==> config.mk <==
export PLATFORM = asap7
export DESIGN_NAME = rob_alloc
export DESIGN_NICKNAME = d
export VERILOG_FILES = /design/src/rtl/rob_alloc.sv
export SDC_FILE = /design/constraint.sdc
export NUM_CORES = 1
export LEC_CHECK = 0
export BUFFER_PORTS_ARGS = -buffer_cell BUFx2_ASAP7_75t_R
export CORE_ASPECT_RATIO = 0.9
export CORE_MARGIN = 1
export CORE_UTILIZATION = 40
export CORNER = TC
export DETAILED_ROUTE_END_ITERATION = 6
export PLACE_DENSITY = 0.62
export SYNTH_ARGS = -nofsm -noshare
export SYNTH_HDL_FRONTEND = slang
export SYNTH_SLANG_ARGS = --single-unit
==> constraint.sdc <==
# times in ps, capacitances in fF
create_clock -name clk -period 413 [get_ports clk]
set_input_delay 0 -clock clk [delete_from_list [all_inputs] [get_ports clk]]
set_output_delay 0 -clock clk [all_outputs]
set_load 0.5 [all_outputs]
==> src/rtl/rob_alloc.sv <==
// rob_alloc: in-order ROB slot allocator, the upstream companion to the ROB.
//   Grants one slot index per cycle to decode (same-cycle, combinational),
//   mirrors the ROB head pointer, tracks occupancy and flags a retire that
//   arrives while nothing is in flight.
// Ports:
//   clk, rst        clock; asynchronous active-high reset
//   clear           synchronous flush, shared with the ROB
//   allocReq        decode wants a slot this cycle
//   allocGrant      slot granted this cycle
//   allocIdx        granted slot index (current tail)
//   stall           allocReq without grant; decode holds its instruction
//   retire          ROB committed its head this cycle
//   headIdx         oldest in-flight slot
//   count           occupied slots
//   full, empty     count == ROB_SLOTS / count == 0
//   retireErr       sticky, set by retire while empty; cleared by rst only
module rob_alloc #(
  parameter int ROB_SLOTS    = 16,
  parameter int ROB_IDX_BITS = 4
) (
  input  logic                    clk,
  input  logic                    rst,
  input  logic                    clear,
  input  logic                    allocReq,
  output logic                    allocGrant,
  output logic [ROB_IDX_BITS-1:0] allocIdx,
  output logic                    stall,
  input  logic                    retire,
  output logic [ROB_IDX_BITS-1:0] headIdx,
  output logic [ROB_IDX_BITS:0]   count,
  output logic                    full,
  output logic                    empty,
  output logic                    retireErr
);

  localparam logic [ROB_IDX_BITS-1:0] LAST_IDX = ROB_IDX_BITS'(ROB_SLOTS - 1);
  localparam logic [ROB_IDX_BITS:0]   SLOTS_C  = (ROB_IDX_BITS+1)'(ROB_SLOTS);

  logic [ROB_IDX_BITS-1:0] tail, head;
  logic [ROB_IDX_BITS:0]   cnt;
  logic                    err;
  logic                    retire_ok;

  assign full  = (cnt == SLOTS_C);
  assign empty = (cnt == '0);

  // Retire never feeds the grant: a full ROB frees its slot for allocation
  // only on the cycle after the retire, keeping retire off this path.
  assign allocGrant = allocReq && !full && !clear && !rst;
  assign stall      = allocReq && !allocGrant;
  assign allocIdx   = tail;
  assign headIdx    = head;
  assign count      = cnt;
  assign retireErr  = err;

  assign retire_ok = retire && !empty;

  // Explicit wrap compare so non-power-of-two slot counts work.
  always_ff @(posedge clk or posedge rst) begin
    if (rst) begin
      tail <= '0;
      head <= '0;
      cnt  <= '0;
      err  <= 1'b0;
    end else if (clear) begin
      // Flush restarts both pointers; the error flag survives on purpose.
      tail <= '0;
      head <= '0;
      cnt  <= '0;
    end else begin
      if (allocGrant) tail <= (tail == LAST_IDX) ? '0 : tail + 1'b1;
      if (retire_ok)  head <= (head == LAST_IDX) ? '0 : head + 1'b1;
      if (retire && empty) err <= 1'b1;
      unique case ({allocGrant, retire_ok})
        2'b10:   cnt <= cnt + 1'b1;
        2'b01:   cnt <= cnt - 1'b1;
        default: cnt <= cnt;
      endcase
    end
  end

endmodule
Word level (Yosys, flattened, before mapping). Cells that the tools add are included. Widths: inputs -> output; s select.

Register bits after elaboration: 14. Latch bits: 0. Memory bits (writable): 0. Bits in read-only memories: 0. Bits of input ports: 5. Output and inout port bits: 18. Logic and storage cells: 38. Memories: 0.

$add $sub $neg: 4. $mul: 0. Divide/modulo/power cells: 0. Magnitude comparators: 0. Equal/unequal tests: 5. Shift-type cells: 0. Muxes and demuxes: 8. Bitwise operators: 1. Reductions and logical operators: 16.

Operator list (number): $mux 4 (6); $pmux 5 s2 (1); $add 4x1->4 const B (2); $eq 4x4->1 const B (2); $logic_and 1x1->1 (6); $add 5x1->5 const B (1); $eq 5x5->1 const B (1); $logic_not 1->1 (5); $logic_not 5->1 (1); $mux 5 (1); $sub 5x1->5 const B (1); $reduce_bool 2->1 (2); $reduce_bool 3->1 (1); $eq 2x1->1 const B (1); $eq 2x2->1 const B (1); $reduce_and 2->1 (1); $not 1->1 (1).

Depth between registers and ports, before layout. Gate-level depths: netlist of the first run.

Depth in word-level cells: 8. Depth in mapped cells: 9. Gate-level depth less buffers: 9.

Worst setup path before layout of the first run. No wires, ideal clock.

Kind: reg-to-reg. Start point: register cnt[2], in the netlist count[2]. End point: register cnt[3], in the netlist count[3]. Library setup time: 18.7 ps. Arrival time: 344.6 ps. Required time: 394.3 ps. Setup slack: 49.6 ps. Stages on the path, launching flop included: 10. Path buffers: 0. Clock period less this slack: 363.4 ps. Cells stage by stage: DFFASRHQNx1 > AND4x1 > OR4x1 > AND2x2 > FAx1 > FAx1 > INVx1 > OR4x1 > AND4x1 > AO21x2.

Cells in the longest elaborated chain, start to end: 8. Elaborated cells between the ends (all ways): 15. Those cells by class: 2 x add/sub; 3 x eq/ne; 2 x mux; 8 x reduce/logical.

RTL lines: start: declaration (RTL line 40) `logic [ROB_IDX_BITS:0] cnt;`; start signal: assignment (RTL line 75) `2'b10: cnt <= cnt + 1'b1;`; start signal: assignment (RTL line 76) `2'b01: cnt <= cnt - 1'b1;`; start signal: assignment (RTL line 77) `default: cnt <= cnt;`; $eq 5x5->1 (RTL line 44) `assign full = (cnt == SLOTS_C);`; $logic_not 1->1 (RTL line 49) `assign allocGrant = allocReq && !full && !clear && !rst;`; $logic_and 1x1->1 (3 in a row) (RTL line 49); $eq 2x1->1 / $eq 2x2->1 (equally long branches) (RTL line 74) `unique case ({allocGrant, retire_ok})`; $pmux 5 s2 (RTL line 74); $mux 5 (RTL line 65) `end else if (clear) begin`.

Several ways; a longest one is shown, not always the timed one. A chain may end at the register's enable or synchronous reset.

Worst setup path after layout of the first run. Same ends and word-level chain as after synthesis.

==> reports/metrics.cfg, run 1 <==
[outcome]
status = complete, no violations

[yosys]
synthXorXnorAreaFrac = 0.0500
synth.distinct_cells = 28
syn_area_sq_um = 12.8
synth.avg_cell_area_sq_um = 0.136
ys_seq_area_frac = 0.414
yosys_most_used_dff = DFFASRHQNx1
async_flop_share = 1.00
synth_comb_area_leader = simple AND/OR/NAND/NOR gates
netlist_instances = 94
synth-simple-area-share = 0.311
ys_warn_count = 1
synthAdderAreaFrac = 0.0318
synth_seq_cells = 14
synth-compound-area-share = 0.108

[flow_run]
maxCapViolations = 0

[worst_setup_path]
critPathMaxFanout = 6
startpoint_type = flip-flop
crit_required_ps = 442
critPathKind = flip-flop to flip-flop
critPathCaptureType = flip-flop
critPathArrivalTime_ps = 416

[power]
p_per_area_nw_per_um2 = 10000
total_power_uw = 168
p_leak_uw = 0.0118
ir_drop_v = 0.00235

[finish]
final_area_sq_um = 16.8
drive_gt1_frac = 0.372
finish.utilization = 0.551
nets = 145
area_growth_pct = 30.9
diodes = 0

[cts]
clkTransAtPathRegs_ps = 26
cts_tree = done
root_buffer = BUFx2
htree_num_levels = 1
clock-sinks = 14
postCtsSetupRepairBufs = 0
clock_latency_ps = 42
cts_buffer_depth = 2
numCtsBuffers = 3

[timing]
post-route-min-period_ps = 387
clock.fmax_mhz = 2590
fin_setup_tns_ps = 0
fin_crit_sh = 0.937
finalHoldViolations = 0
finalClockSkew_ps = 2.81
setup_viol = 0
relSlewSlack = 0.623
setup_slack_ps = 26.2
slew_violations = 0
rsz0062_at_grt = false
tightest_slew_ps = 121

[route]
vias_per_cell = 5.35
drtAntennaViolNets = 0
vias = 936
wl_um = 241
first_pass_iters = 2
drt_iter0_markers = 19
wl_per_cell_um = 1.38
drc = 0

[placed_design]
gp_congestion = 0.475
port_buffers = 22
place_area_sq_um = 16.0
pre_cts_ws_ps = 30.5
dp_hpwl_um = 190

[hold_path]
worstHoldPathType = primary input to async pin

[floorplan]
die_h_um = 7.37
rows = 19
fp.dieArea_sq_um = 58.7
fp.coreArea_sq_um = 30.5
initial_core_util = 0.421
die_x_um = 7.97
pin_count = 23

[grt]
grt_overflow = 0
grt_max_degree = 15
grt_pass1_vias = 957
track_usage = 0.0567
grt_pass1_wl_um = 413

flip-flops by register name, summed over array words and instances, names as in the netlist:
name	cells
retireErr	1
count	5
headIdx	4
allocIdx	4
routing by layer:
layer / track usage / vias up / wire [um]
M6: 0 / 0 / 0
M4: 0.0155 / 16 / 18
M2: 0.122 / 497 / 93
M1: - / 374 / -
M5: 0.0258 / 0 / 13
M3: 0.115 / 49 / 116
M7: 0 / - / 0
synthesized netlist by cell type (2+ instances only):
master | instances | area (sq um)
AO21x1 | 4 | 0.350
OR3x1 | 3 | 0.262
XNOR2x2 | 4 | 0.642
OA21x2 | 2 | 0.204
INVx1 | 21 | 0.919
OAI21x1 | 2 | 0.233
DFFASRHQNx1 | 14 | 5.31
OR2x2 | 2 | 0.175
AND3x1 | 9 | 0.787
AND4x1 | 2 | 0.204
FAx1 | 2 | 0.408
AND2x2 | 6 | 0.525
NAND3x1 | 2 | 0.321
NOR2x1 | 3 | 0.262
OR4x1 | 5 | 0.510
cell families after synthesis:
group | count (synthesis)
AO/OA/AOI/OAI | 12
adder cells (fa/ha/maj) | 2
buffers and inverters | 23
flip-flops | 14
AND/OR/NAND/NOR | 38
XOR/XNOR | 4
other | 1
area by class of cell:
type / count / area [sq um]
fillers: 172 / 13.7
multi-input cells: 56 / 6.43
flip-flops and latches: 14 / 5.31
repair buffers: 27 / 1.97
well taps: 38 / 1.11
inverters: 22 / 0.977
tie cells: 14 / 0.612
clock buffers: 4 / 0.394
metrics by stage:
step / hold slack, ps / cells
finish: 6.52 / 175
global route: 8.51 / 175
CTS: 6.60 / 175
detailed placement: 19.4 / 166
global placement: 18.9 / 166
floorplan: -5.39 / 107
layout by cell type, fill, tap and decap left out:
cell	netlist	final
OR2x2	2	2
OA21x2	2	2
BUFx2	1	30
NOR3x1	1	1
NOR2x2	1	1
AO21x1	4	4
OAI21x1	2	2
OR3x1	3	3
AND2x2	6	6
OR5x1	1	1
INVx2	1	1
NAND3x1	2	2
TIEHIx1	1	14
FAx1	2	2
AND2x4	1	1
INVx1	21	21
OAI22x1	1	1
AOI21x1	1	1
AND5x2	1	1
AND4x1	2	2
DFFASRHQNx1	14	14
AO31x2	1	1
AO21x2	1	1
AND3x1	9	9
NAND2x1	1	1
OR4x1	5	5
NOR2x1	3	3
XNOR2x2	4	4
BUFx8	0	1
power by group:
part	switching (uW)	total (uW)	internal, uW
combinational	43.4	88.4	45.0
sequential	10.9	51.4	40.4
clock	13.0	28.6	15.5
total	67.3	168	101
critical path, cell delays in order, from the launching register on:
cell and delay, ps:
DFFASRHQNx1 86, AND4x1 41, OR4x1 50, AND2x2 29
FAx1 38, FAx1 31, INVx1 23, OR4x1 24
AND4x1 31, AO21x2 17
worst paths after layout:
kind                                            start                endpoint  slack (ps)  cells past startpoint
worst min register to register  retireErr$_DFFE_PP0P_   retireErr$_DFFE_PP0P_          71                      2
worst max register to register   count[2]$_DFFE_PP0P_    count[3]$_DFFE_PP0P_          26                      9
max in group asynchronous                         rst    count[3]$_DFFE_PP0P_         378                      3
worst min-delay path                              rst  headIdx[3]$_DFFE_PP0P_           7                      3
min in group clk                               retire   retireErr$_DFFE_PP0P_          11                      4
worst max-delay path             count[2]$_DFFE_PP0P_    count[3]$_DFFE_PP0P_          26                      9
what timing repair did:
item | CTS | global route
resized for setup | 0 | 0
endpoints found under the hold margin | 16 | 0
hold buffers | 5 | 0
(Power assumes the default switching activity.)
==> inputs of run 2 (changes only) <==
--- a/config.mk
+++ b/config.mk
@@ -7,4 +7,5 @@
 export LEC_CHECK = 0
 export BUFFER_PORTS_ARGS = -buffer_cell BUFx2_ASAP7_75t_R
+export CAP_MARGIN = 20
 export CORE_ASPECT_RATIO = 0.9
 export CORE_MARGIN = 1
==> constraint.sdc (replaced) <==
# times in ps, capacitances in fF
create_clock -name clk -period 413 [get_ports clk]
set_input_delay 61.95 -clock clk [delete_from_list [all_inputs] [get_ports clk]]
set_output_delay 61.95 -clock clk [all_outputs]
set_load 0.5 [all_outputs]
==> run 2 against run 1 <==
Register-to-register slack about the same. Sequential share of layout area up 0.70 points. Sequential power about the same. Critical endpoint unchanged. Largest power group unchanged.
==> reports/metrics.cfg, run 2 (synthesis results as in run 1) <==
[outcome]
status = complete, no violations

[hold_path]
holdPathEnd = headIdx[3]$_DFFE_PP0P_
worstHoldPathType = primary input to flip-flop
whs_path_depth = 2
min-delay-start = clear

[cts]
htree_num_levels = 1
numCtsBuffers = 3
postCtsSetupRepairBufs = 0
cts_resized = 0
clock-sinks = 14
cts_tree = done
cts_buffer_depth = 2
clock_latency_ps = 43
clkTransAtPathRegs_ps = 27
root_buffer = BUFx2
hold_buffers = 0

[timing]
slew_violations = 0
setup_slack_ps = 26.6
finalHoldViolations = 0
tightest_slew_ps = 121
clock.fmax_mhz = 2590
setup_viol = 0
fin_crit_sh = 0.936
finalClockSkew_ps = 3.02
post-route-min-period_ps = 386
relSlewSlack = 0.622
rsz0062_at_grt = false
fin_setup_tns_ps = 0

[floorplan]
fp.coreArea_sq_um = 30.5
die_x_um = 7.97
fp.dieArea_sq_um = 58.7
die_h_um = 7.37
pin_count = 23
rows = 19
initial_core_util = 0.421

[finish]
final_cell_mix = BUFx2, INVx1, DFFASRHQNx1, TIEHIx1, AND3x1
final_area_sq_um = 16.4
finish.utilization = 0.539
register_area_sq_um = 5.31
final_cells = 170
area_growth_pct = 28.1
multi_input_area_sq_um = 6.43
nets = 140
diodes = 0
fillCellCount = 179
largest_register_ffs = 5
drive_gt1_frac = 0.348
mostFrequentLayoutCell = BUFx2

[placed_design]
dp_hpwl_um = 190
pre_cts_ws_ps = 30.5
gp_congestion = 0.475
port_buffers = 22
place_area_sq_um = 16.0
placedCellCount = 166

[grt]
grt_pass1_vias = 923
track_usage = 0.0561
grt_pass1_wl_um = 409
grt_max_degree = 15
grt_overflow = 0

[worst_setup_path]
critPathMaxFanout = 6
critPathArrivalTime_ps = 416
reg2reg_depth = 9
r2r_slack_ps = 27
crit_required_ps = 442
r2r_start = count[2]$_DFFE_PP0P_
critPathCaptureType = flip-flop
startpoint_type = flip-flop
critPathKind = flip-flop to flip-flop
worst_r2r_endpoint = count[3]$_DFFE_PP0P_

[route]
wl_um = 239
drc = 0
first_pass_iters = 4
drt_iter0_markers = 10
vias = 913
wl_per_cell_um = 1.41
drtAntennaViolNets = 0
vias_per_cell = 5.37

[power]
p_leak_uw = 0.0114
ir_drop_v = 0.00234
p_per_area_nw_per_um2 = 10200

[flow_run]
maxCapViolations = 0

run 2: worst max path at each step:
stage                     cells past startpoint  slack [ps]                    to            startpoint
after floorplan                               9          50  count[3]$_DFFE_PP0P_  count[2]$_DFFE_PP0P_
after global placement                        9          41  count[3]$_DFFE_PP0P_  count[2]$_DFFE_PP0P_
after detailed placement                      9          30  count[3]$_DFFE_PP0P_  count[2]$_DFFE_PP0P_
after CTS                                     9          27  count[3]$_DFFE_PP0P_  count[2]$_DFFE_PP0P_
after global routing                          9          13  count[3]$_DFFE_PP0P_  count[2]$_DFFE_PP0P_
final                                         9          27  count[3]$_DFFE_PP0P_  count[2]$_DFFE_PP0P_
run 2: metal layers:
layer	track usage	vias to the layer above	wire length, um	share of wire
M6	0	0	0	0
M4	0.0155	15	20	0.084
M1	-	364	-	-
M3	0.113	47	115	0.48
M5	0.0258	0	13	0.054
M2	0.121	487	91	0.38
M7	0	-	0	0
run 2: layout make-up:
class,instances,share of cell area
well taps,38,0.0674
repair buffers,22,0.0976
clock buffers,4,0.0240
inverters,22,0.0594
tie cells,14,0.0373
flip-flops and latches,14,0.323
multi-input cells,56,0.391
run 2: report_power, final:
group / switching [uW] / internal, uW / total, uW
clock network: 13.4 / 15.5 / 29.0
logic: 43.1 / 44.5 / 87.6
registers: 10.9 / 40.4 / 51.3
total: 67.4 / 100 / 168
run 2: critical path, cell delays in order (launching register included):
cell         delay [ps]
DFFASRHQNx1          86
AND4x1               41
OR4x1                51
AND2x2               29
FAx1                 38
FAx1                 31
INVx1                23
OR4x1                24
AND4x1               31
AO21x2               17
run 2: per-stage QoR:
stage          hold slack (ps)  total power (uW)
6_report                  30.1               168
5_1_grt                   30.4               175
4_1_cts                   29.8               169
3_5_place_dp              72.1               140
3_3_place_gp              70.6               140
2_1_floorplan             56.6               120
==> inputs of run 3 (changes only) <==
- ABC_AREA: unset -> 1
- SETUP_SLACK_MARGIN: unset -> 2.0
==> run 3 against run 2 <==
Global-route usage shrank 0.30 points. Final cell count rose by 5.3%. Critical path type unchanged. Count of clock-buffer cells in the layout shrank 1. Clock power down 30%. Total power fell by 11%. Maximum frequency rose by 2.1%. Utilization is 1.6 points lower. Sequential cell count unchanged.
==> reports/metrics.cfg, run 3 <==
[outcome]
status = complete, no violations

[route]
vias = 966
first_pass_iters = 2
wl_per_cell_um = 1.37
drtAntennaViolNets = 0
drt_iter0_markers = 12
drc = 0
wl_um = 245
vias_per_cell = 5.40

[placed_design]
place_area_sq_um = 17.0
pre_cts_ws_ps = 33.9
gp_congestion = 0.480
port_buffers = 22
dp_hpwl_um = 197

[yosys]
syn_area_sq_um = 13.6
yosys_most_used_dff = DFFASRHQNx1
async_flop_share = 1.00
netlist_instances = 100
netlist.area_leader.share = 0.389
yosysMostFrequentCell = INVx1
synthTopCellsByArea = DFFASRHQNx1, NOR2x1, XOR2x2
yosys.area.top_type = DFFASRHQNx1
ys_warn_count = 1
synthTopCellsByCount = INVx1, DFFASRHQNx1, NOR2x1
synth.distinct_cells = 26
synth_seq_cells = 14
synth.avg_cell_area_sq_um = 0.136
ys_seq_area_frac = 0.389

[worst_setup_path]
critPathCaptureType = flip-flop
critPathMaxFanout = 6
cp_slowest_cell = DFFASRHQNx1
critPathArrivalTime_ps = 404
path_cells = AND2x2 > NAND2x1 > OAI21x1 > NOR2x2 > FAx1 > FAx1 > XOR2x2 > XOR2x2 > OAI22x1
startpoint_type = flip-flop
critPathKind = flip-flop to flip-flop
cp_num_buf_inv = 0
slowest_delay_ps = 87
cpLargestDelayFamily = flip-flops
crit_required_ps = 438

[floorplan]
die_h_um = 7.54
fp.coreArea_sq_um = 33.0
rows = 20
pin_count = 23
die_x_um = 8.16
initial_core_util = 0.414
fp.dieArea_sq_um = 61.5

[power]
power_frac_comb = 0.590
p_leak_uw = 0.0131
power_frac_clock = 0.137
swShare = 0.471
ir_drop_v = 0.00193
p_per_area_nw_per_um2 = 8630
power_frac_seq = 0.273
p_sw_uw = 70.1
p_int_uw = 78.6

[timing]
finalClockSkew_ps = 2.53
setup_slack_ps = 34.7
slew_violations = 0
fin_crit_sh = 0.916
tightest_slew_ps = 122
finalHoldViolations = 0
setup_viol = 0
post-route-min-period_ps = 378
rsz0062_at_grt = false
clock.fmax_mhz = 2640
fin_setup_tns_ps = 0
relSlewSlack = 0.617

[cts]
cts_buffer_depth = 2
clock_latency_ps = 42
postCtsSetupRepairBufs = 0
root_buffer = BUFx2
numCtsBuffers = 3
hold_buffers = 0
clock-sinks = 14
clkTransAtPathRegs_ps = 26
cts_tree = done
htree_num_levels = 1
cts_resized = 0

[finish]
diodes = 0
final_area_sq_um = 17.2
final_cell_mix = BUFx2, INVx1, DFFASRHQNx1, TIEHIx1, NOR2x1
area_growth_pct = 26.3
multi_input_area_sq_um = 7.12
register_area_sq_um = 5.31
largest_register_ffs = 5
fillCellCount = 212
nets = 148
mostFrequentLayoutCell = BUFx2
drive_gt1_frac = 0.345

[grt]
grt_pass1_vias = 974
grt_overflow = 0
grt_pass1_wl_um = 427
grt_max_degree = 15
track_usage = 0.0531

[hold_path]
worstHoldPathType = primary input to flip-flop

[flow_run]
maxCapViolations = 0

-- run 3: final timing paths --
path	startpoint	to	slack [ps]	cells past startpoint
min in group asynchronous	rst	allocIdx[3]$_DFFE_PP0P_	52	2
min	clear	headIdx[3]$_DFFE_PP0P_	50	2
max reg2reg	count[3]$_DFFE_PP0P_	count[3]$_DFFE_PP0P_	35	9
max in group asynchronous	rst	count[1]$_DFFE_PP0P_	333	2
max	count[3]$_DFFE_PP0P_	count[3]$_DFFE_PP0P_	35	9
min reg2reg	count[1]$_DFFE_PP0P_	count[1]$_DFFE_PP0P_	66	1
-- run 3: final cells by class --
class                      instances  area share
multi-input combinational         63       0.413
sequential                        14       0.308
timing repair buffer              25       0.108
tap                               40      0.0677
inverter                          20      0.0550
tie                               14      0.0355
clock buffer                       3      0.0127
-- run 3: stage by stage --
stage                     hold slack [ps]  power [uW]  instances   util
after CTS                            50.4         150        179  0.523
after global routing                 49.4         156        179  0.523
final                                50.1         149        179  0.523
after detailed placement             66.1         130        176  0.516
after floorplan                      60.5         111        113      -
after global placement               63.9         129        176  0.516
-- run 3: cell families after synthesis --
family / share of synthesized area
other: 0.00321
AOI/OAI and AO/OA: 0.169
xor gates and xnor gates: 0.0588
DFF: 0.389
adders and majority gates: 0.0299
buffers and inverters: 0.0865
and+or+nand+nor: 0.264
-- run 3: metal layers --
layer | share of wire | vias up | global-route usage | wire length (um)
M4 | 0.082 | 17 | 0.0222 | 20
M2 | 0.38 | 525 | 0.112 | 94
M7 | 0 | - | 0 | 0
M6 | 0 | 0 | 0 | 0
M1 | - | 368 | - | -
M3 | 0.49 | 56 | 0.110 | 120
M5 | 0.037 | 0 | 0.0162 | 9
-- run 3: power groups by stage --
stage	Clock (uW)	Sequential, uW	Combinational (uW)
2_1_floorplan	0	41.1	69.6
3_3_place_gp	0	41.4	87.8
3_5_place_dp	0	41.6	88.3
4_1_cts	20.6	40.7	88.6
5_1_grt	21.6	41.3	92.8
6_report	20.4	40.6	87.7
